This run uses the ASAP7 PDK with modified .lib files. The gates' delay, capacitance and power values were changed, so the results differ from those of the original ASAP7. The other PDK files (.lef, .gds, wire RC) are unchanged.

<file path="config.mk">
export PLATFORM = asap7
export DESIGN_NAME = m6809_bus_master_flat
export DESIGN_NICKNAME = d
export VERILOG_FILES = /design/src/rtl/system86_pkg.sv /design/src/rtl/m6809_bus_master_if.sv /design/src/rtl/m6809_eq_clkgen.sv /design/src/rtl/m6809_bus_master.sv /design/src/flat_wrapper.sv
export SDC_FILE = /design/constraint.sdc
export NUM_CORES = 1
export LEC_CHECK = 0
export BUFFER_PORTS_ARGS = -buffer_cell BUFx2_ASAP7_75t_R
export CORE_ASPECT_RATIO = 2
export CORE_MARGIN = 3
export CORE_UTILIZATION = 45
export CORNER = TC
export DETAILED_ROUTE_END_ITERATION = 16
export GPL_TIMING_DRIVEN = 0
export PLACE_DENSITY_LB_ADDON = 0.15
export SLEW_MARGIN = 10
export SYNTH_ARGS = -nofsm -noshare
export SYNTH_HDL_FRONTEND = slang
export SYNTH_HIERARCHICAL = 1
export SYNTH_MINIMUM_KEEP_SIZE = 0
export SYNTH_SLANG_ARGS = --single-unit
export TC_NLDM_LIB_FILES = /design/modified/asap7sc7p5t_AO_RVT_TT_nldm_211120.lib /design/modified/asap7sc7p5t_INVBUF_RVT_TT_nldm_220122.lib /design/modified/asap7sc7p5t_OA_RVT_TT_nldm_211120.lib /design/modified/asap7sc7p5t_SIMPLE_RVT_TT_nldm_211120.lib /design/modified/asap7sc7p5t_SEQ_RVT_TT_nldm_220123.lib
</file>
<file path="constraint.sdc">
# times in ps, capacitances in fF
create_clock -name CLK_6M -period 490 [get_ports CLK_6M]
set_input_delay 98 -clock CLK_6M [delete_from_list [all_inputs] [get_ports CLK_6M]]
set_output_delay 98 -clock CLK_6M [all_outputs]
set_load 2 [all_outputs]
</file>
<file path="src/rtl/system86_pkg.sv">
// rtl/system86_pkg.sv - shared bus-state enum, phase constants and default addresses
package system86_pkg;

    typedef enum logic [1:0] {
        ST_IDLE   = 2'd0,
        ST_HOST   = 2'd1,
        ST_VEC_HI = 2'd2,
        ST_VEC_LO = 2'd3
    } bus_state_e;

    localparam logic [1:0] PH0 = 2'd0;
    localparam logic [1:0] PH1 = 2'd1;
    localparam logic [1:0] PH2 = 2'd2;
    localparam logic [1:0] PH3 = 2'd3;

    localparam logic [15:0] DEF_VEC_ADDR  = 16'hFFF8;
    localparam logic [15:0] DEF_IDLE_ADDR = 16'hFFFF;

    // Q leads E by one phase: Q high in phases 1-2, E high in phases 2-3.
    function automatic logic phase_q_level(input logic [1:0] ph);
        return (ph == PH1) || (ph == PH2);
    endfunction

    function automatic logic phase_e_level(input logic [1:0] ph);
        return (ph == PH2) || (ph == PH3);
    endfunction

endpackage

</file>
<file path="src/rtl/m6809_bus_master_if.sv">
// rtl/m6809_bus_master_if.sv - host handshake, bus, interrupt and vector signals of the bus master
interface m6809_bus_master_if;

    logic        req;
    logic        we;
    logic [15:0] addr;
    logic [7:0]  wdata;
    logic        ack;
    logic [7:0]  rdata;
    logic        busy;

    logic [15:0] MA;
    logic [7:0]  MD_IN;
    logic [7:0]  MD_OUT;
    logic        MD_OE;
    logic        nMWE;
    logic        E;
    logic        Q;

    logic        nMINT;
    logic        irq_en;
    logic [15:0] vec;
    logic        vec_valid;

    modport master (
        input  req, we, addr, wdata, MD_IN, nMINT, irq_en,
        output ack, rdata, busy, MA, MD_OUT, MD_OE, nMWE, E, Q, vec, vec_valid
    );

    modport slave (
        output req, we, addr, wdata, MD_IN, nMINT, irq_en,
        input  ack, rdata, busy, MA, MD_OUT, MD_OE, nMWE, E, Q, vec, vec_valid
    );

endinterface

</file>
<file path="src/rtl/m6809_eq_clkgen.sv">
// rtl/m6809_eq_clkgen.sv - free-running 2-bit phase counter producing quadrature E and Q
module m6809_eq_clkgen
    import system86_pkg::*;
(
    input  logic       CLK_6M,
    input  logic       rst,
    output logic [1:0] phase,
    output logic       E,
    output logic       Q
);

    logic [1:0] phase_q;
    logic [1:0] phase_d;

    always_comb begin
        phase_d = phase_q + 2'd1;
    end

    always_ff @(posedge CLK_6M or negedge rst) begin
        if (!rst) begin
            phase_q <= PH0;
        end else begin
            phase_q <= phase_d;
        end
    end

    assign phase = phase_q;
    assign E     = phase_e_level(phase_q);
    assign Q     = phase_q_level(phase_q);

endmodule

</file>
<file path="src/rtl/m6809_bus_master.sv">
// rtl/m6809_bus_master.sv - 6809-style bus master: host read/write cycles and interrupt vector fetch
module m6809_bus_master
    import system86_pkg::*;
#(
    parameter logic [15:0] VEC_ADDR  = DEF_VEC_ADDR,
    parameter logic [15:0] IDLE_ADDR = DEF_IDLE_ADDR
)(
    input  logic                      CLK_6M,
    input  logic                      rst,
    m6809_bus_master_if.master        bus
);

    logic [1:0]  phase;
    logic        e_clk;
    logic        q_clk;

    m6809_eq_clkgen u_clkgen (
        .CLK_6M (CLK_6M),
        .rst    (rst),
        .phase  (phase),
        .E      (e_clk),
        .Q      (q_clk)
    );

    bus_state_e  state_q, state_d;
    logic [15:0] addr_q, addr_d;
    logic        we_q, we_d;
    logic [7:0]  wdata_q, wdata_d;
    logic [7:0]  hi_q, hi_d;
    logic [7:0]  rdata_q, rdata_d;
    logic [15:0] vec_q, vec_d;
    logic        ack_q, ack_d;
    logic        vec_valid_q, vec_valid_d;
    logic        armed_q, armed_d;
    logic [1:0]  sync_q;

    logic        irq_pending;
    logic        take_host;

    // sync_q[1] is the synchronised nMINT level; idles high so reset never looks like an interrupt.
    always_ff @(posedge CLK_6M or negedge rst) begin
        if (!rst) begin
            sync_q <= 2'b11;
        end else begin
            sync_q <= {sync_q[0], bus.nMINT};
        end
    end

    assign irq_pending = !sync_q[1] && bus.irq_en && armed_q;

    always_ff @(posedge CLK_6M or negedge rst) begin
        if (!rst) begin
            state_q     <= ST_IDLE;
            addr_q      <= '0;
            we_q        <= 1'b0;
            wdata_q     <= '0;
            hi_q        <= '0;
            rdata_q     <= '0;
            vec_q       <= '0;
            ack_q       <= 1'b0;
            vec_valid_q <= 1'b0;
            armed_q     <= 1'b1;
        end else begin
            state_q     <= state_d;
            addr_q      <= addr_d;
            we_q        <= we_d;
            wdata_q     <= wdata_d;
            hi_q        <= hi_d;
            rdata_q     <= rdata_d;
            vec_q       <= vec_d;
            ack_q       <= ack_d;
            vec_valid_q <= vec_valid_d;
            armed_q     <= armed_d;
        end
    end

    // Cycle selection only happens on the phase-3 edge, so every bus cycle spans phases 0..3.
    always_comb begin
        state_d     = state_q;
        addr_d      = addr_q;
        we_d        = we_q;
        wdata_d     = wdata_q;
        hi_d        = hi_q;
        rdata_d     = rdata_q;
        vec_d       = vec_q;
        ack_d       = 1'b0;
        vec_valid_d = 1'b0;
        armed_d     = armed_q | sync_q[1];
        take_host   = 1'b0;

        if (phase == PH3) begin
            case (state_q)
                ST_IDLE, ST_HOST: begin
                    if (state_q == ST_HOST) begin
                        ack_d = 1'b1;
                        if (!we_q) begin
                            rdata_d = bus.MD_IN;
                        end
                    end
                    if (irq_pending) begin
                        state_d = ST_VEC_HI;
                    end else if (bus.req) begin
                        take_host = 1'b1;
                    end else begin
                        state_d = ST_IDLE;
                    end
                end
                ST_VEC_HI: begin
                    hi_d    = bus.MD_IN;
                    state_d = ST_VEC_LO;
                end
                ST_VEC_LO: begin
                    // armed still reads 1 here; the disarm takes effect from this edge on.
                    vec_d       = {hi_q, bus.MD_IN};
                    vec_valid_d = 1'b1;
                    armed_d     = 1'b0;
                    if (bus.req) begin
                        take_host = 1'b1;
                    end else begin
                        state_d = ST_IDLE;
                    end
                end
                default: begin
                    state_d = ST_IDLE;
                end
            endcase

            if (take_host) begin
                state_d = ST_HOST;
                addr_d  = bus.addr;
                we_d    = bus.we;
                wdata_d = bus.wdata;
            end
        end
    end

    logic [15:0] ma;
    logic [7:0]  md_out;
    logic        md_oe;
    logic        n_mwe;

    always_comb begin
        ma     = IDLE_ADDR;
        md_out = '0;
        md_oe  = 1'b0;
        n_mwe  = 1'b1;
        case (state_q)
            ST_HOST: begin
                ma = addr_q;
                if (we_q) begin
                    md_out = wdata_q;
                    md_oe  = (phase != PH0);
                    n_mwe  = !((phase == PH2) || (phase == PH3));
                end
            end
            ST_VEC_HI: ma = VEC_ADDR;
            ST_VEC_LO: ma = VEC_ADDR + 16'd1;
            default:   ma = IDLE_ADDR;
        endcase
    end

    assign bus.MA        = ma;
    assign bus.MD_OUT    = md_out;
    assign bus.MD_OE     = md_oe;
    assign bus.nMWE      = n_mwe;
    assign bus.E         = e_clk;
    assign bus.Q         = q_clk;
    assign bus.ack       = ack_q;
    assign bus.rdata     = rdata_q;
    assign bus.busy      = (state_q != ST_IDLE);
    assign bus.vec       = vec_q;
    assign bus.vec_valid = vec_valid_q;

endmodule

</file>
<file path="src/flat_wrapper.sv">
// flat-port wrapper written by rule: the top's interface ports become plain ports
module m6809_bus_master_flat import system86_pkg::*;
#(
    parameter logic [15:0] VEC_ADDR  = DEF_VEC_ADDR,
    parameter logic [15:0] IDLE_ADDR = DEF_IDLE_ADDR
)
  (CLK_6M, rst, bus_req, bus_we, bus_addr, bus_wdata, bus_MD_IN, bus_nMINT, bus_irq_en, bus_ack, bus_rdata, bus_busy, bus_MA, bus_MD_OUT, bus_MD_OE, bus_nMWE, bus_E, bus_Q, bus_vec, bus_vec_valid);
  m6809_bus_master_if bus_i ();
  input  logic CLK_6M;
  input  logic rst;
  input wire logic [$bits(bus_i.req)-1:0] bus_req;
  input wire logic [$bits(bus_i.we)-1:0] bus_we;
  input wire logic [$bits(bus_i.addr)-1:0] bus_addr;
  input wire logic [$bits(bus_i.wdata)-1:0] bus_wdata;
  input wire logic [$bits(bus_i.MD_IN)-1:0] bus_MD_IN;
  input wire logic [$bits(bus_i.nMINT)-1:0] bus_nMINT;
  input wire logic [$bits(bus_i.irq_en)-1:0] bus_irq_en;
  output wire logic [$bits(bus_i.ack)-1:0] bus_ack;
  output wire logic [$bits(bus_i.rdata)-1:0] bus_rdata;
  output wire logic [$bits(bus_i.busy)-1:0] bus_busy;
  output wire logic [$bits(bus_i.MA)-1:0] bus_MA;
  output wire logic [$bits(bus_i.MD_OUT)-1:0] bus_MD_OUT;
  output wire logic [$bits(bus_i.MD_OE)-1:0] bus_MD_OE;
  output wire logic [$bits(bus_i.nMWE)-1:0] bus_nMWE;
  output wire logic [$bits(bus_i.E)-1:0] bus_E;
  output wire logic [$bits(bus_i.Q)-1:0] bus_Q;
  output wire logic [$bits(bus_i.vec)-1:0] bus_vec;
  output wire logic [$bits(bus_i.vec_valid)-1:0] bus_vec_valid;
  assign bus_i.req = bus_req;
  assign bus_i.we = bus_we;
  assign bus_i.addr = bus_addr;
  assign bus_i.wdata = bus_wdata;
  assign bus_i.MD_IN = bus_MD_IN;
  assign bus_i.nMINT = bus_nMINT;
  assign bus_i.irq_en = bus_irq_en;
  assign bus_ack = bus_i.ack;
  assign bus_rdata = bus_i.rdata;
  assign bus_busy = bus_i.busy;
  assign bus_MA = bus_i.MA;
  assign bus_MD_OUT = bus_i.MD_OUT;
  assign bus_MD_OE = bus_i.MD_OE;
  assign bus_nMWE = bus_i.nMWE;
  assign bus_E = bus_i.E;
  assign bus_Q = bus_i.Q;
  assign bus_vec = bus_i.vec;
  assign bus_vec_valid = bus_i.vec_valid;
  m6809_bus_master #(.VEC_ADDR(VEC_ADDR), .IDLE_ADDR(IDLE_ADDR)) u_core (.CLK_6M(CLK_6M), .rst(rst), .bus(bus_i));
endmodule
</file>
<file path="asap7_excerpts/config.mk">
# From asap7/config.mk (excerpt)
# The design's config.mk overrides what is set with ?=.
export DONT_USE_CELLS          = *x1p*_ASAP7* *xp*_ASAP7*
export DONT_USE_CELLS          += SDF* ICG*
export IO_PLACER_H             ?= M4
export IO_PLACER_V             ?= M5
export PLACE_DENSITY ?= 0.60
export MIN_ROUTING_LAYER       ?= M2
export MIN_CLK_ROUTING_LAYER   ?= M4
export MAX_ROUTING_LAYER       ?= M7
</file>
<file path="asap7_excerpts/tech.lef">
# From asap7/lef/asap7_tech_1x_201209.lef (excerpt)
LAYER M1
  TYPE ROUTING ;
  DIRECTION VERTICAL ;
  PITCH 0.036 ;
  WIDTH 0.018 ;
END M1
LAYER M2
  TYPE ROUTING ;
  DIRECTION HORIZONTAL ;
  WIDTH 0.018 ;
  PITCH 0.045 0.036 ;
END M2
LAYER M3
  TYPE ROUTING ;
  DIRECTION VERTICAL ;
  PITCH 0.036 ;
  WIDTH 0.018 ;
END M3
LAYER M4
  TYPE ROUTING ;
  DIRECTION HORIZONTAL ;
  PITCH 0.048 ;
  WIDTH 0.024 ;
END M4
LAYER M5
  TYPE ROUTING ;
  DIRECTION VERTICAL ;
  PITCH 0.048 ;
  WIDTH 0.024 ;
END M5
LAYER M6
  TYPE ROUTING ;
  DIRECTION HORIZONTAL ;
  PITCH 0.064 ;
  WIDTH 0.032 ;
END M6
LAYER M7
  TYPE ROUTING ;
  DIRECTION VERTICAL ;
  PITCH 0.064 ;
  WIDTH 0.032 ;
  TYPE ROUTING ;
  DIRECTION VERTICAL ;
END M7
# From asap7/lef/asap7sc7p5t_28_R_1x_220121a.lef (excerpt)
SITE asap7sc7p5t
  CLASS CORE ;
  SIZE 0.054 BY 0.270 ;
END asap7sc7p5t
</file>
<file path="asap7_excerpts/setRC.tcl">
# From asap7/setRC.tcl (excerpt)
# Resistance in kohm and capacitance in fF, per um of wire. Final timing uses extracted values instead.
set_layer_rc -layer M2 -resistance 4.62311E-02 -capacitance 1.84542E-01
set_layer_rc -layer M3 -resistance 3.63251E-02 -capacitance 1.53955E-01
set_layer_rc -layer M4 -resistance 2.03083E-02 -capacitance 1.89434E-01
set_layer_rc -layer M5 -resistance 1.93005E-02 -capacitance 1.71593E-01
set_layer_rc -layer M6 -resistance 1.18619E-02 -capacitance 1.76146E-01
set_layer_rc -layer M7 -resistance 1.25311E-02 -capacitance 1.47030E-01
set_wire_rc -signal -resistance 3.23151E-02 -capacitance 1.73323E-01
set_wire_rc -clock -resistance 5.13971E-02 -capacitance 1.44549E-01
</file>
<file path="asap7_excerpts/modified/cells.lib">
/* Modified .lib (not the original ASAP7 values) */
/* An excerpt, not the whole library; the values are the modified ones that the flow read. Cells:
   for some kinds of gate, the type with the most total area after synthesis (run 1). It also covers
   part of the worst setup path after synthesis (run 1). Some of that path's arcs have their delay
   table, with only the index points near the path's slews and loads. Further tables are examples,
   with their first few index points only. All files have the units and conditions of the first.
   Other cells, attributes and tables are omitted. */
/* /design/modified/asap7sc7p5t_AO_RVT_TT_nldm_211120.lib (modified) */
library (asap7sc7p5t_AO_RVT_TT_nldm_211120) {
  delay_model : table_lookup;
  capacitive_load_unit (1,ff);
  leakage_power_unit : "1pW";
  time_unit : "1ps";
  voltage_unit : "1V";
  nom_voltage : 0.7;
  lu_table_template (delay_template_7x7_x1) {
    variable_1 : input_net_transition;
    variable_2 : total_output_net_capacitance;
  }
  cell (AO21x1_ASAP7_75t_R) {
    area : 0.08748;
    leakage_power () {
      value : 106.773;
    }
    pin (Y) {
      direction : output;
      function : "(A1 * A2) + (B)";
      timing () {
        related_pin : "A1";
        timing_sense : positive_unate;
        timing_type : combinational;
        cell_rise (delay_template_7x7_x1) {
          index_1 ("5, 10, 20");
          index_2 ("0.72, 1.44, 2.88");
          values ( \
            "20.1942, 24.1578, 31.3601", \
            "21.536, 25.4977, 32.6934", \
            "24.0008, 27.9667, 35.177" \
          );
        }
      }
    }
    pin (A1) {
      direction : input;
      capacitance : 0.528224;
    }
    pin (A2) {
      direction : input;
      capacitance : 0.541519;
    }
    pin (B) {
      direction : input;
      capacitance : 0.5422;
    }
  }
}
/* /design/modified/asap7sc7p5t_INVBUF_RVT_TT_nldm_220122.lib (modified) */
library (asap7sc7p5t_INVBUF_RVT_TT_nldm_211120) {
  lu_table_template (delay_template_7x7_x1) {
    variable_1 : input_net_transition;
    variable_2 : total_output_net_capacitance;
  }
  cell (BUFx2_ASAP7_75t_R) {
    area : 0.0729;
    leakage_power () {
      value : 128.24;
    }
    pin (Y) {
      direction : output;
      function : "A";
    }
    pin (A) {
      direction : input;
      capacitance : 0.726619;
    }
  }
  cell (BUFx6f_ASAP7_75t_R) {
    area : 0.1458;
    pin (Y) {
      direction : output;
      function : "A";
      timing () {
        related_pin : "A";
        timing_sense : positive_unate;
        timing_type : combinational;
        cell_rise (delay_template_7x7_x1) {
          index_1 ("20, 40");
          index_2 ("11.52, 23.04");
          values ( \
            "23.2083, 30.1951", \
            "27.7008, 34.7225" \
          );
        }
      }
    }
    pin (A) {
      direction : input;
      capacitance : 1.6359;
    }
  }
  cell (INVx1_ASAP7_75t_R) {
    area : 0.04374;
    leakage_power () {
      value : 42.4618;
    }
    pin (Y) {
      direction : output;
      function : "!A";
      timing () {
        related_pin : "A";
        timing_sense : negative_unate;
        timing_type : combinational;
        cell_rise (delay_template_7x7_x1) {
          index_1 ("40, 80, 160");
          index_2 ("1.44, 2.88");
          values ( \
            "26.2872, 35.8598", \
            "35.7166, 49.2007", \
            "48.647, 67.3875" \
          );
        }
      }
    }
    pin (A) {
      direction : input;
      capacitance : 0.867899;
    }
  }
}
/* /design/modified/asap7sc7p5t_OA_RVT_TT_nldm_211120.lib (modified) */
library (asap7sc7p5t_OA_RVT_TT_nldm_211120) {
  lu_table_template (delay_template_7x7_x1) {
    variable_1 : input_net_transition;
    variable_2 : total_output_net_capacitance;
  }
  power_lut_template (power_template_7x7_x1) {
    variable_1 : input_transition_time;
    variable_2 : total_output_net_capacitance;
  }
  cell (OA21x2_ASAP7_75t_R) {
    area : 0.10206;
    leakage_power () {
      value : 104.915;
    }
    pin (Y) {
      direction : output;
      function : "(A1 * B) + (A2 * B)";
      timing () {
        related_pin : "A2";
        timing_sense : positive_unate;
        timing_type : combinational;
        cell_rise (delay_template_7x7_x1) {
          index_1 ("10, 20, 40");
          index_2 ("1.44, 2.88");
          values ( \
            "27.6682, 32.2972", \
            "31.6027, 36.274", \
            "38.377, 43.1123" \
          );
        }
      }
      internal_power () {
        related_pin : "B";
        when : "(!A1 * A2)";
        rise_power (power_template_7x7_x1) {
          index_1 ("5, 10, 20");
          index_2 ("1.44, 2.88");
          values ( \
            "0.133873, 0.140342", \
            "0.131019, 0.137293", \
            "0.127794, 0.130698" \
          );
        }
      }
    }
    pin (A1) {
      direction : input;
      capacitance : 0.704449;
    }
    pin (A2) {
      direction : input;
      capacitance : 0.742812;
    }
    pin (B) {
      direction : input;
      capacitance : 0.727271;
    }
  }
}
/* /design/modified/asap7sc7p5t_SIMPLE_RVT_TT_nldm_211120.lib (modified) */
library (asap7sc7p5t_SIMPLE_RVT_TT_nldm_211120) {
  lu_table_template (delay_template_7x7_x1) {
    variable_1 : input_net_transition;
    variable_2 : total_output_net_capacitance;
  }
  power_lut_template (power_template_7x7_x1) {
    variable_1 : input_transition_time;
    variable_2 : total_output_net_capacitance;
  }
  cell (AND2x2_ASAP7_75t_R) {
    area : 0.08748;
    leakage_power () {
      value : 92.8673;
    }
    pin (Y) {
      direction : output;
      function : "(A * B)";
      timing () {
        related_pin : "A";
        timing_sense : positive_unate;
        timing_type : combinational;
        cell_rise (delay_template_7x7_x1) {
          index_1 ("5, 10");
          index_2 ("1.44, 2.88, 5.76");
          values ( \
            "29.4324, 34.8597, 44.2891", \
            "31.267, 36.678, 46.1437" \
          );
        }
      }
    }
    pin (A) {
      direction : input;
      capacitance : 0.579991;
    }
    pin (B) {
      direction : input;
      capacitance : 0.631586;
    }
  }
  cell (NAND2x1_ASAP7_75t_R) {
    area : 0.08748;
    leakage_power () {
      value : 63.8648;
    }
    pin (Y) {
      direction : output;
      function : "(!A) + (!B)";
      timing () {
        related_pin : "B";
        timing_sense : negative_unate;
        timing_type : combinational;
        cell_fall (delay_template_7x7_x1) {
          index_1 ("20, 40");
          index_2 ("1.44, 2.88, 5.76");
          values ( \
            "21.6295, 29.2804, 42.8762", \
            "27.8837, 38.2257, 54.0453" \
          );
        }
      }
    }
    pin (A) {
      direction : input;
      capacitance : 1.36645;
    }
    pin (B) {
      direction : input;
      capacitance : 1.36666;
    }
  }
  cell (NOR2x1_ASAP7_75t_R) {
    area : 0.08748;
    leakage_power () {
      value : 59.0852;
    }
    pin (Y) {
      direction : output;
      function : "(!A * !B)";
      timing () {
        related_pin : "A";
        timing_sense : negative_unate;
        timing_type : combinational;
        cell_rise (delay_template_7x7_x1) {
          index_1 ("5, 10, 20");
          index_2 ("0.72, 1.44, 2.88");
          values ( \
            "11.0154, 14.3454, 20.9054", \
            "12.8, 16.1562, 22.7504", \
            "15.6334, 19.3681, 25.9976" \
          );
        }
      }
    }
    pin (A) {
      direction : input;
      capacitance : 1.4019;
    }
    pin (B) {
      direction : input;
      capacitance : 1.42405;
    }
  }
  cell (OR3x2_ASAP7_75t_R) {
    area : 0.10206;
    pin (Y) {
      direction : output;
      function : "(A) + (B) + (C)";
      timing () {
        related_pin : "C";
        timing_sense : positive_unate;
        timing_type : combinational;
        cell_fall (delay_template_7x7_x1) {
          index_1 ("20, 40");
          index_2 ("2.88, 5.76, 11.52");
          values ( \
            "37.2669, 43.1006, 52.8326", \
            "40.682, 46.5018, 56.1824" \
          );
        }
      }
    }
    pin (A) {
      direction : input;
      capacitance : 0.73341;
    }
    pin (B) {
      direction : input;
      capacitance : 0.683379;
    }
    pin (C) {
      direction : input;
      capacitance : 0.719783;
    }
  }
  cell (OR4x1_ASAP7_75t_R) {
    area : 0.10206;
    leakage_power () {
      value : 59.514;
    }
    pin (Y) {
      direction : output;
      function : "(A) + (B) + (C) + (D)";
      internal_power () {
        related_pin : "D";
        rise_power (power_template_7x7_x1) {
          index_1 ("5, 10, 20");
          index_2 ("0.72, 1.44, 2.88");
          values ( \
            "0.0894615, 0.0931423, 0.096348", \
            "0.086602, 0.090107, 0.0934715", \
            "0.0829093, 0.0854571, 0.0885193" \
          );
        }
      }
    }
    pin (A) {
      direction : input;
      capacitance : 0.739257;
    }
    pin (B) {
      direction : input;
      capacitance : 0.6843;
    }
    pin (C) {
      direction : input;
      capacitance : 0.679243;
    }
    pin (D) {
      direction : input;
      capacitance : 0.703368;
    }
  }
  cell (TIEHIx1_ASAP7_75t_R) {
    area : 0.04374;
    leakage_power () {
      value : 0.78915;
    }
    pin (H) {
      direction : output;
      function : "1";
    }
  }
  cell (XOR2x1_ASAP7_75t_R) {
    area : 0.17496;
    leakage_power () {
      value : 106.753;
    }
    pin (Y) {
      direction : output;
      function : "(A * !B) + (!A * B)";
      timing () {
        related_pin : "A";
        timing_sense : positive_unate;
        timing_type : combinational;
        when : "!B";
        cell_rise (delay_template_7x7_x1) {
          index_1 ("5, 10");
          index_2 ("0.72, 1.44, 2.88");
          values ( \
            "20.6274, 24.4108, 31.4568", \
            "22.6793, 26.3885, 33.4574" \
          );
        }
      }
    }
    pin (A) {
      direction : input;
      capacitance : 1.42786;
    }
    pin (B) {
      direction : input;
      capacitance : 1.43123;
    }
  }
}
/* /design/modified/asap7sc7p5t_SEQ_RVT_TT_nldm_220123.lib (modified) */
library (asap7sc7p5t_SEQ_RVT_TT_nldm_220123) {
  lu_table_template (delay_template_7x7) {
    variable_1 : input_net_transition;
    variable_2 : total_output_net_capacitance;
  }
  power_lut_template (passive_power_template_7x1) {
    variable_1 : input_transition_time;
  }
  cell (DFFASRHQNx1_ASAP7_75t_R) {
    area : 0.37908;
    leakage_power () {
      value : 152.934;
    }
    pin (QN) {
      direction : output;
      function : "IQN";
      timing () {
        related_pin : "CLK";
        timing_sense : non_unate;
        timing_type : rising_edge;
        cell_fall (delay_template_7x7) {
          index_1 ("5, 10");
          index_2 ("1.44, 2.88, 5.76");
          values ( \
            "83.1302, 96.119, 115.323", \
            "85.5968, 98.5919, 117.796" \
          );
        }
      }
    }
    pin (CLK) {
      direction : input;
      capacitance : 0.425867;
      internal_power () {
        when : "(!D * !RESETN * !SETN * !QN)";
        rise_power (passive_power_template_7x1) {
          index_1 ("5, 10");
          values ( \
            "0.18691, 0.184876" \
          );
        }
      }
    }
    pin (D) {
      direction : input;
      capacitance : 0.516745;
    }
    pin (RESETN) {
      direction : input;
      capacitance : 0.680607;
    }
    pin (SETN) {
      direction : input;
      capacitance : 0.993094;
    }
    ff (IQN,IQNN) {
      clear : "!SETN";
      clocked_on : "CLK";
      next_state : "!D";
      preset : "!RESETN";
    }
  }
}
</file>
Results with the modified .lib:
# Cells and area after synthesis (run 1), for the excerpt's cell types
# cell_type n total_area_um2
set synth_cells_by_type {}
lappend synth_cells_by_type {DFFASRHQNx1 66 25.019}
lappend synth_cells_by_type {OA21x2 47 4.797}
lappend synth_cells_by_type {OR4x1 26 2.654}
lappend synth_cells_by_type {INVx1 56 2.449}
lappend synth_cells_by_type {NAND2x1 27 2.362}
lappend synth_cells_by_type {BUFx2 14 1.021}
lappend synth_cells_by_type {AND2x2 8 0.700}
lappend synth_cells_by_type {AO21x1 8 0.700}
lappend synth_cells_by_type {NOR2x1 8 0.700}
lappend synth_cells_by_type {BUFx6f 3 0.437}
lappend synth_cells_by_type {XOR2x1 1 0.175}
lappend synth_cells_by_type {OR3x2 1 0.102}
lappend synth_cells_by_type {TIEHIx1 2 0.087}
lappend synth_cells_by_type {{types not in the excerpt (9)} 40 4.141}
lappend synth_cells_by_type {total 307 45.344}

# Cell delays on the worst setup path before layout (run 1)
# Ideal clock, no wire load.
dict set report synth_launch {
  path_type {flip-flop to flip-flop}
  launch_clock_arrival_ps 0.0
}
# cell_type pins edges input_slew_ps fanout load_fF arc_delay_ps
set synth_arcs {}
lappend synth_arcs {DFFASRHQNx1 {CLK -> QN} {rise -> fall} 0.0 2 2.28 88.2}
lappend synth_arcs {INVx1 {A -> Y} {fall -> rise} 48.4 2 2.73 37.5}
lappend synth_arcs {BUFx2 {A -> Y} {rise -> rise} 44.5 6 5.40 32.7}
lappend synth_arcs {NAND2x1 {B -> Y} {rise -> fall} 24.7 3 2.15 27.2}
lappend synth_arcs {OR3x2 {C -> Y} {fall -> fall} 37.9 10 7.52 49.1}
lappend synth_arcs {INVx3 {A -> Y} {fall -> rise} 32.0 8 6.05 26.9}
lappend synth_arcs {BUFx6f {A -> Y} {rise -> rise} 32.0 10 12.40 26.4}
lappend synth_arcs {BUFx3 {A -> Y} {rise -> rise} 20.1 10 7.53 25.9}
lappend synth_arcs {OA21x2 {A2 -> Y} {rise -> rise} 23.0 1 0.52 29.6}
dict set report synth_path_end {
  arrival_time_ps 343.6
  t_required_ps 460.8
  path_slack_ps 117.2
}

Results with the modified .lib:
==> impl_metrics.prom, run 1 <==
# TYPE chip_impl_metric gauge
chip_impl_info{name="run_status",value="finished clean"} 1
chip_impl_metric{name="vias_in_the_first_global_route",unit=""} 3280
chip_impl_metric{name="synth-seq-area-share",unit=""} 0.552
chip_impl_metric{name="clk_pin_slew",unit="ps"} 19
chip_impl_metric{name="crit_path_max_fanout",unit=""} 10
chip_impl_metric{name="data_required_critical_path",unit="ps"} 392
chip_impl_metric{name="wirelength",unit="mm"} 1.15
chip_impl_metric{name="sequential_cell_area_in_the_final_layout",unit="um2"} 25.0
chip_impl_metric{name="post-place-ws",unit="ps"} 93.8
chip_impl_metric{name="antenna_cells",unit=""} 0
chip_impl_metric{name="area_growth_syn_to_layout",unit="%"} 30.7
chip_impl_info{name="hold_path.startpoint",value="bus_nMINT"} 1
chip_impl_info{name="critical_path.reg2reg.startpoint",value="u_core/u_clkgen/phase[0]"} 1
chip_impl_metric{name="die_area",unit="um2"} 265
chip_impl_info{name="crit-reg2reg-capture",value="u_core/bus.vec[9]"} 1
chip_impl_metric{name="fin_worst_skew",unit="ps"} 3.50
chip_impl_metric{name="syn-cell-area",unit="um2"} 45.3
chip_impl_metric{name="worst_r2r_path_depth",unit=""} 7
chip_impl_metric{name="place.port_buffers",unit=""} 92
chip_impl_metric{name="clkLatencyLatePin",unit="ps"} 56
chip_impl_metric{name="final-instance-count-excl-fill",unit=""} 580
chip_impl_info{name="crit_path_frequent_cell",value="BUFx2_ASAP7_75t_R"} 1
chip_impl_metric{name="postSynthRegisterBits",unit=""} 66
chip_impl_metric{name="drt_first_iter_violations",unit=""} 61
chip_impl_info{name="netlist.top_cell.by_area",value="DFFASRHQNx1_ASAP7_75t_R"} 1
chip_impl_info{name="synthMostInstantiatedCell",value="DFFASRHQNx1_ASAP7_75t_R"} 1
chip_impl_metric{name="cts_num_sinks",unit=""} 66
chip_impl_metric{name="drv.max_cap_violation_count",unit=""} 0
chip_impl_metric{name="cellPowerDensity",unit="nW/um2"} 10500
chip_impl_metric{name="firstDrtPassIters",unit=""} 4
chip_impl_info{name="timing.critical_path.to_type",value="output pin"} 1
chip_impl_metric{name="placeableCoreArea",unit="um2"} 97.4
chip_impl_metric{name="layout.cell_area.non_filler",unit="um2"} 59.3
chip_impl_info{name="start_kind",value="register"} 1
chip_impl_metric{name="min_period_over_period",unit=""} 0.933
chip_impl_info{name="ctsRootBufferMaster",value="BUFx4_ASAP7_75t_R"} 1
chip_impl_metric{name="worstMarginPinSlew",unit="ps"} 247
chip_impl_metric{name="count_of_warnings_emitted_by_yosys",unit=""} 34
chip_impl_metric{name="timing_hold_violations_final",unit=""} 0
chip_impl_metric{name="postCtsSetupRepairBufs",unit=""} 0
chip_impl_metric{name="dr_total_vias",unit=""} 3276
chip_impl_info{name="timing_worst_setup_path_type",value="reg -> out"} 1
chip_impl_metric{name="report.final.slew_viol_count",unit=""} 0
chip_impl_metric{name="final_antenna_net_count",unit=""} 0
chip_impl_metric{name="grt_first_pass_wirelength",unit="mm"} 1.73
chip_impl_metric{name="p_leak",unit="uW"} 0.0295
chip_impl_metric{name="setup.reg_to_reg.worst_slack",unit="ps"} 89
chip_impl_metric{name="drt-wirelength-per-cell",unit="um"} 1.98
chip_impl_metric{name="post_route_worst_setup_slack",unit="ps"} 32.6
chip_impl_metric{name="critPathBufInv",unit=""} 5
chip_impl_metric{name="post_placement_cell_count",unit=""} 565
chip_impl_metric{name="setup_violations",unit=""} 0
chip_impl_info{name="synthTopCellsByCount",value="DFFASRHQNx1_ASAP7_75t_R, INVx1_ASAP7_75t_R, OA21x2_ASAP7_75t_R"} 1
chip_impl_metric{name="maximum_cell_stage_delay_along_the_critical_path",unit="ps"} 88
chip_impl_metric{name="global_route.overflow_total",unit=""} 0
chip_impl_metric{name="final_critical_delay_including_setup_and_external_delays",unit="ps"} 457
chip_impl_metric{name="worst_hold_path.num_cells",unit=""} 1
chip_impl_info{name="synthTopCellsByArea",value="DFFASRHQNx1_ASAP7_75t_R, OA21x2_ASAP7_75t_R, OR4x1_ASAP7_75t_R"} 1
chip_impl_info{name="min_delay_worst_type",value="in -> reg"} 1
chip_impl_metric{name="worst_ir_drop_vdd",unit="V"} 0.00199
chip_impl_metric{name="synthArstFlopShare",unit=""} 1.00
chip_impl_info{name="worst_path_dominant_cell_family",value="buffers and inverters"} 1
chip_impl_metric{name="yosys.area.top_type_share",unit=""} 0.552
chip_impl_metric{name="placedInstanceArea",unit="um2"} 57.8
chip_impl_info{name="grt_setup_unrepaired",value="no"} 1
chip_impl_metric{name="row_count",unit=""} 51
chip_impl_metric{name="gpl.final_weighted_congestion",unit=""} 0.543
chip_impl_metric{name="drc",unit=""} 0
chip_impl_metric{name="pin_count",unit=""} 93
chip_impl_info{name="synth_ff_type",value="DFFASRHQNx1_ASAP7_75t_R"} 1
chip_impl_metric{name="dp_hpwl",unit="um"} 931
chip_impl_metric{name="count_of_hold_buffers_inserted_by_post_cts_repair",unit=""} 0
chip_impl_metric{name="n_fill_cell",unit=""} 580
chip_impl_metric{name="post_cts_resized",unit=""} 0
chip_impl_info{name="worst_path_max_delay_cell",value="DFFASRHQNx1_ASAP7_75t_R"} 1
chip_impl_metric{name="rel_slew_slack",unit=""} 0.227
chip_impl_metric{name="post_drt_via_cell_ratio",unit=""} 5.65
chip_impl_info{name="tritoncts",value="done"} 1
chip_impl_metric{name="floorplan.die.height",unit="um"} 20.2
chip_impl_metric{name="htree_num_levels",unit=""} 3
chip_impl_metric{name="post_route_cells_drive_above_1_share",unit=""} 0.395
chip_impl_metric{name="groute.usage.overall",unit=""} 0.0525
chip_impl_metric{name="clock_tree.buffer_depth",unit=""} 2
chip_impl_metric{name="fmaxAchievable",unit="MHz"} 2190
chip_impl_metric{name="floorplan.die.width",unit="um"} 13.1
chip_impl_metric{name="tritoncts_buffers",unit=""} 9
chip_impl_metric{name="largest_net_degree_at_the_start_of_global_routing",unit=""} 67
chip_impl_info{name="crit_path_cells",value="BUFx4f -> INVx3 -> OR3x1 -> BUFx2 -> INVx1 -> OA21x2 -> BUFx2"} 1
chip_impl_metric{name="fin_nets",unit=""} 512
chip_impl_info{name="min_to",value="u_core/sync_q[0]"} 1
chip_impl_metric{name="yosysUniqueCellTypes",unit=""} 22
chip_impl_metric{name="timing.critical_path.arrival",unit="ps"} 359
chip_impl_metric{name="instance_count_of_the_mapped_netlist",unit=""} 307
chip_impl_metric{name="multiInputGateArea",unit="um2"} 15.6
chip_impl_metric{name="setup_tns",unit="ps"} 0
chip_impl_metric{name="synth_area_per_inst",unit="um2"} 0.148
chip_impl_metric{name="initial_core_util",unit=""} 0.466
## sequential cells by signal, summed over array words and instances (netlist names)
name                   cells
u_core/wdata_q             8
u_core/sync_q              2
u_core/bus.vec            16
u_core/bus.ack             1
u_core/state_q             2
u_core/we_q                1
u_core/bus.vec_valid       1
u_core/bus.rdata           8
u_core/u_clkgen/phase      2
u_core/addr_q             16
u_core/hi_q                8
u_core/armed_q             1
## report_power, final
group / total (uW) / leakage [uW] / internal [uW] / switching (uW)
Combinational: 288 / 0.0217 / 121 / 167
Sequential: 232 / 0.00636 / 182 / 49.9
Clock: 99.7 / 0.00153 / 42.5 / 57.2
Total: 620 / 0.0295 / 346 / 274
## worst max-delay path by stage
stage	from	end	slack [ps]	cells past startpoint
after global routing	u_core/state_q[1]	bus_MD_OE	18	7
final	u_core/state_q[1]	bus_MD_OE	33	7
after global placement	u_core/u_clkgen/phase[0]	u_core/bus.vec[8]	96	7
after floorplan	u_core/u_clkgen/phase[1]	u_core/bus.vec[10]	117	8
after detailed placement	u_core/u_clkgen/phase[0]	u_core/bus.vec[8]	94	7
after CTS	u_core/state_q[1]	bus_MD_OE	30	7
## per-stage QoR
step / util / total power, uW / hold WS (ps)
final: 0.608 / 620 / 32.0
after floorplan: - / 428 / 59.9
after CTS: 0.608 / 628 / 30.9
after global placement: 0.594 / 526 / 71.1
after global routing: 0.608 / 648 / 28.9
after detailed placement: 0.594 / 529 / 72.0
## logic make-up (layout without fill, tap and decap cells)
logic type,after synthesis,count (layout),synth area share
AO/OA/AOI/OAI,67,67,0.152
other,2,66,0.00193
XOR/XNOR,1,1,0.00386
flip-flops,66,66,0.552
AND/OR/NAND/NOR,90,90,0.188
buffers and inverters,81,188,0.102
## cell usage in the layout, fill, tap and decap left out
cell type                synthesis  final
BUFx2_ASAP7_75t_R               14    106
DFFASRHQNx1_ASAP7_75t_R         66     66
TIEHIx1_ASAP7_75t_R              2     66
INVx1_ASAP7_75t_R               56     56
OA21x2_ASAP7_75t_R              47     47
NAND2x1_ASAP7_75t_R             27     27
OR4x1_ASAP7_75t_R               26     26
OR3x1_ASAP7_75t_R               15     15
BUFx4_ASAP7_75t_R                0      9
OAI21x1_ASAP7_75t_R              9      9
NOR2x1_ASAP7_75t_R               8      8
AND2x2_ASAP7_75t_R               8      8
AO21x1_ASAP7_75t_R               8      8
INVx3_ASAP7_75t_R                3      5
BUFx3_ASAP7_75t_R                3      4
BUFx4f_ASAP7_75t_R               2      4
AND4x1_ASAP7_75t_R               3      3
BUFx6f_ASAP7_75t_R               3      3
AOI21x1_ASAP7_75t_R              3      3
INVx2_ASAP7_75t_R                0      1
OR3x2_ASAP7_75t_R                1      1
NOR3x2_ASAP7_75t_R               1      1
AND5x1_ASAP7_75t_R               1      1
XOR2x1_ASAP7_75t_R               1      1
## layer usage
metal  vias up  track usage  routed length (um)
M1        1250            -                   -
M2        1791       0.0797                 328
M3         173        0.107                 552
M4          62       0.0398                 156
M5           0       0.0323                 109
M6           0            0                   0
M7           -            0                   0
## final cells by class
class	instances	share of cell area
clock buffer	12	0.0209
inverter	59	0.0450
multi-input combinational	158	0.263
tap	102	0.0502
tie	66	0.0487
clock inverter	3	0.00344
buffer	22	0.0330
timing repair buffer	92	0.113
sequential	66	0.422
No activity file was read; power rests on OpenSTA's default activity.
==> run 2, diff against run 1 <==
--- a/config.mk
+++ b/config.mk
@@ -10,6 +10,7 @@
 export CORE_MARGIN = 3
 export CORE_UTILIZATION = 45
 export CORNER = TC
+export CTS_BUF_LIST = BUFx4_ASAP7_75t_R
 export DETAILED_ROUTE_END_ITERATION = 16
 export GPL_TIMING_DRIVEN = 0
 export PLACE_DENSITY_LB_ADDON = 0.15
Results with the modified .lib:
==> run 2 against run 1 <==
Against the previous run:
- fmax is essentially flat
- sequential share of layout area increased by 0.11 points
- utilization is 0.16 points lower
- global-route usage did not move
- critical path depth did not move
- first-iteration DRC count increased by 15%
- critical endpoint unchanged
- highest routed layer unchanged
==> impl_metrics.prom, run 2 (synthesized netlist as in run 1, its figures left out) <==
# TYPE chip_impl_metric gauge
chip_impl_info{name="min_delay_worst_type",value="in -> reg"} 1
chip_impl_metric{name="p_leak",unit="uW"} 0.0293
chip_impl_metric{name="post_cts_resized",unit=""} 0
chip_impl_metric{name="floorplan.die.width",unit="um"} 13.1
chip_impl_info{name="final_common_cell",value="BUFx2_ASAP7_75t_R"} 1
chip_impl_metric{name="largest_net_degree_at_the_start_of_global_routing",unit=""} 67
chip_impl_info{name="grt_setup_unrepaired",value="no"} 1
chip_impl_info{name="run_status",value="finished clean"} 1
chip_impl_metric{name="final_critical_delay_including_setup_and_external_delays",unit="ps"} 457
chip_impl_metric{name="worst_ir_drop_vdd",unit="V"} 0.00198
chip_impl_metric{name="timing.critical_path.arrival",unit="ps"} 359
chip_impl_info{name="cp-endpoint",value="bus_MD_OE"} 1
chip_impl_metric{name="clk_pin_slew",unit="ps"} 19
chip_impl_metric{name="tritoncts_buffers",unit=""} 9
chip_impl_metric{name="gpl.final_weighted_congestion",unit=""} 0.543
chip_impl_info{name="crit-reg2reg-capture",value="u_core/bus.vec[9]"} 1
chip_impl_metric{name="placeableCoreArea",unit="um2"} 97.4
chip_impl_metric{name="wirelength",unit="mm"} 1.15
chip_impl_metric{name="cts_num_sinks",unit=""} 66
chip_impl_metric{name="crit_path_max_fanout",unit=""} 10
chip_impl_metric{name="die_area",unit="um2"} 265
chip_impl_metric{name="htree_num_levels",unit=""} 3
chip_impl_metric{name="drt_first_iter_violations",unit=""} 70
chip_impl_metric{name="rel_slew_slack",unit=""} 0.222
chip_impl_metric{name="place.port_buffers",unit=""} 92
chip_impl_metric{name="clkLatencyLatePin",unit="ps"} 56
chip_impl_metric{name="cellPowerDensity",unit="nW/um2"} 10300
chip_impl_metric{name="n_fill_cell",unit=""} 583
chip_impl_metric{name="postCtsSetupRepairBufs",unit=""} 0
chip_impl_metric{name="drc",unit=""} 0
chip_impl_metric{name="post_drt_via_cell_ratio",unit=""} 5.64
chip_impl_info{name="timing.critical_path.to_type",value="output pin"} 1
chip_impl_metric{name="antenna_cells",unit=""} 0
chip_impl_metric{name="report.final.slew_viol_count",unit=""} 0
chip_impl_metric{name="firstDrtPassIters",unit=""} 4
chip_impl_metric{name="fin_worst_skew",unit="ps"} 3.50
chip_impl_info{name="tritoncts",value="done"} 1
chip_impl_info{name="most-common-layout-cells",value="BUFx2_ASAP7_75t_R, DFFASRHQNx1_ASAP7_75t_R, TIEHIx1_ASAP7_75t_R"} 1
chip_impl_metric{name="groute.usage.overall",unit=""} 0.0525
chip_impl_metric{name="final_antenna_net_count",unit=""} 0
chip_impl_info{name="worst_path_max_delay_cell",value="DFFASRHQNx1_ASAP7_75t_R"} 1
chip_impl_metric{name="timing_hold_violations_final",unit=""} 0
chip_impl_metric{name="row_count",unit=""} 51
chip_impl_metric{name="multiInputGateArea",unit="um2"} 15.6
chip_impl_metric{name="fin_nets",unit=""} 512
chip_impl_info{name="crit_path_cells",value="BUFx4f -> INVx3 -> OR3x1 -> BUFx2 -> INVx1 -> OA21x2 -> BUFx2"} 1
chip_impl_info{name="ctsRootBufferMaster",value="BUFx4_ASAP7_75t_R"} 1
chip_impl_metric{name="drv.max_cap_violation_count",unit=""} 0
chip_impl_info{name="cp-startpoint",value="u_core/state_q[1]"} 1
chip_impl_metric{name="min_period_over_period",unit=""} 0.933
chip_impl_info{name="timing_worst_setup_path_type",value="reg -> out"} 1
chip_impl_metric{name="fin_hold_ws",unit="ps"} 32.3
chip_impl_metric{name="fmaxAchievable",unit="MHz"} 2190
chip_impl_metric{name="grt_first_pass_wirelength",unit="mm"} 1.73
chip_impl_info{name="crit_path_frequent_cell",value="BUFx2_ASAP7_75t_R"} 1
chip_impl_metric{name="floorplan.die.height",unit="um"} 20.2
chip_impl_metric{name="drt-wirelength-per-cell",unit="um"} 1.97
chip_impl_metric{name="dp_hpwl",unit="um"} 931
chip_impl_metric{name="initial_core_util",unit=""} 0.466
chip_impl_metric{name="global_route.overflow_total",unit=""} 0
chip_impl_metric{name="pin_count",unit=""} 93
chip_impl_metric{name="area_growth_syn_to_layout",unit="%"} 30.4
chip_impl_info{name="start_kind",value="register"} 1
chip_impl_metric{name="sequential_cell_area_in_the_final_layout",unit="um2"} 25.0
chip_impl_metric{name="count_of_hold_buffers_inserted_by_post_cts_repair",unit=""} 0
chip_impl_metric{name="worstMarginPinSlew",unit="ps"} 249
chip_impl_metric{name="post_route_cells_drive_above_1_share",unit=""} 0.393
chip_impl_metric{name="vias_in_the_first_global_route",unit=""} 3275
chip_impl_info{name="critical_path.reg2reg.startpoint",value="u_core/u_clkgen/phase[0]"} 1
chip_impl_metric{name="data_required_critical_path",unit="ps"} 392
chip_impl_metric{name="worst_r2r_path_depth",unit=""} 7
chip_impl_metric{name="setup_tns",unit="ps"} 0
chip_impl_metric{name="clock_tree.buffer_depth",unit=""} 2
chip_impl_metric{name="maximum_cell_stage_delay_along_the_critical_path",unit="ps"} 88
chip_impl_metric{name="setup_violations",unit=""} 0
chip_impl_metric{name="setup.reg_to_reg.worst_slack",unit="ps"} 90
chip_impl_metric{name="dr_total_vias",unit=""} 3274
[run 2: critical path, delay by kind of cell, from the launching register on]
kind                   cells  cell delay, ps
buffers and inverters      5             145
flip-flops                 1              88
AO/OA/AOI/OAI              1              35
AND/OR/NAND/NOR            1              30
[run 2: worst min path at each step]
stage / endpoint / cells after the start / slack [ps] / start
after global placement: u_core/sync_q[1] / 1 / 71 / u_core/sync_q[0]
after detailed placement: u_core/sync_q[1] / 1 / 72 / u_core/sync_q[0]
after floorplan: u_core/armed_q / 0 / 60 / rst
final: u_core/sync_q[0] / 1 / 32 / bus_nMINT
after CTS: u_core/sync_q[0] / 1 / 31 / bus_nMINT
after global routing: u_core/sync_q[0] / 1 / 29 / bus_nMINT
[run 2: area by class of cell]
class,count,share of cell area
tap,102,0.0503
inverter,59,0.0451
buffer,22,0.0331
timing repair buffer,92,0.113
tie,66,0.0488
clock inverter,6,0.00617
multi-input combinational,158,0.264
sequential,66,0.423
clock buffer,9,0.0155
[run 2: power breakdown]
part	total, uW	internal [uW]	leakage, uW	switching (uW)
combinational	288	121	0.0217	167
sequential	232	182	0.00636	49.9
clock	91.6	34.3	0.00129	57.2
total	612	338	0.0293	274
[run 2: routing by layer]
layer  wire length [um]  vias up  GRT usage
M7                    0        -          0
M6                    0        0          0
M5                  111        0     0.0345
M4                  155       61     0.0375
M3                  552      181      0.107
M2                  325     1782     0.0793
M1                    -     1250          -
[run 2: through the flow]
step | setup slack, ps | cell area, um2 | power [uW] | util | instances
finish | 32.9 | 59.1 | 612 | 0.607 | 580
global route | 18.4 | 59.1 | 640 | 0.607 | 580
CTS | 29.8 | 59.1 | 621 | 0.607 | 580
detailed placement | 93.8 | 57.8 | 529 | 0.594 | 565
global placement | 96.2 | 57.8 | 526 | 0.594 | 565
floorplan | 117 | 48.1 | 428 | - | 371
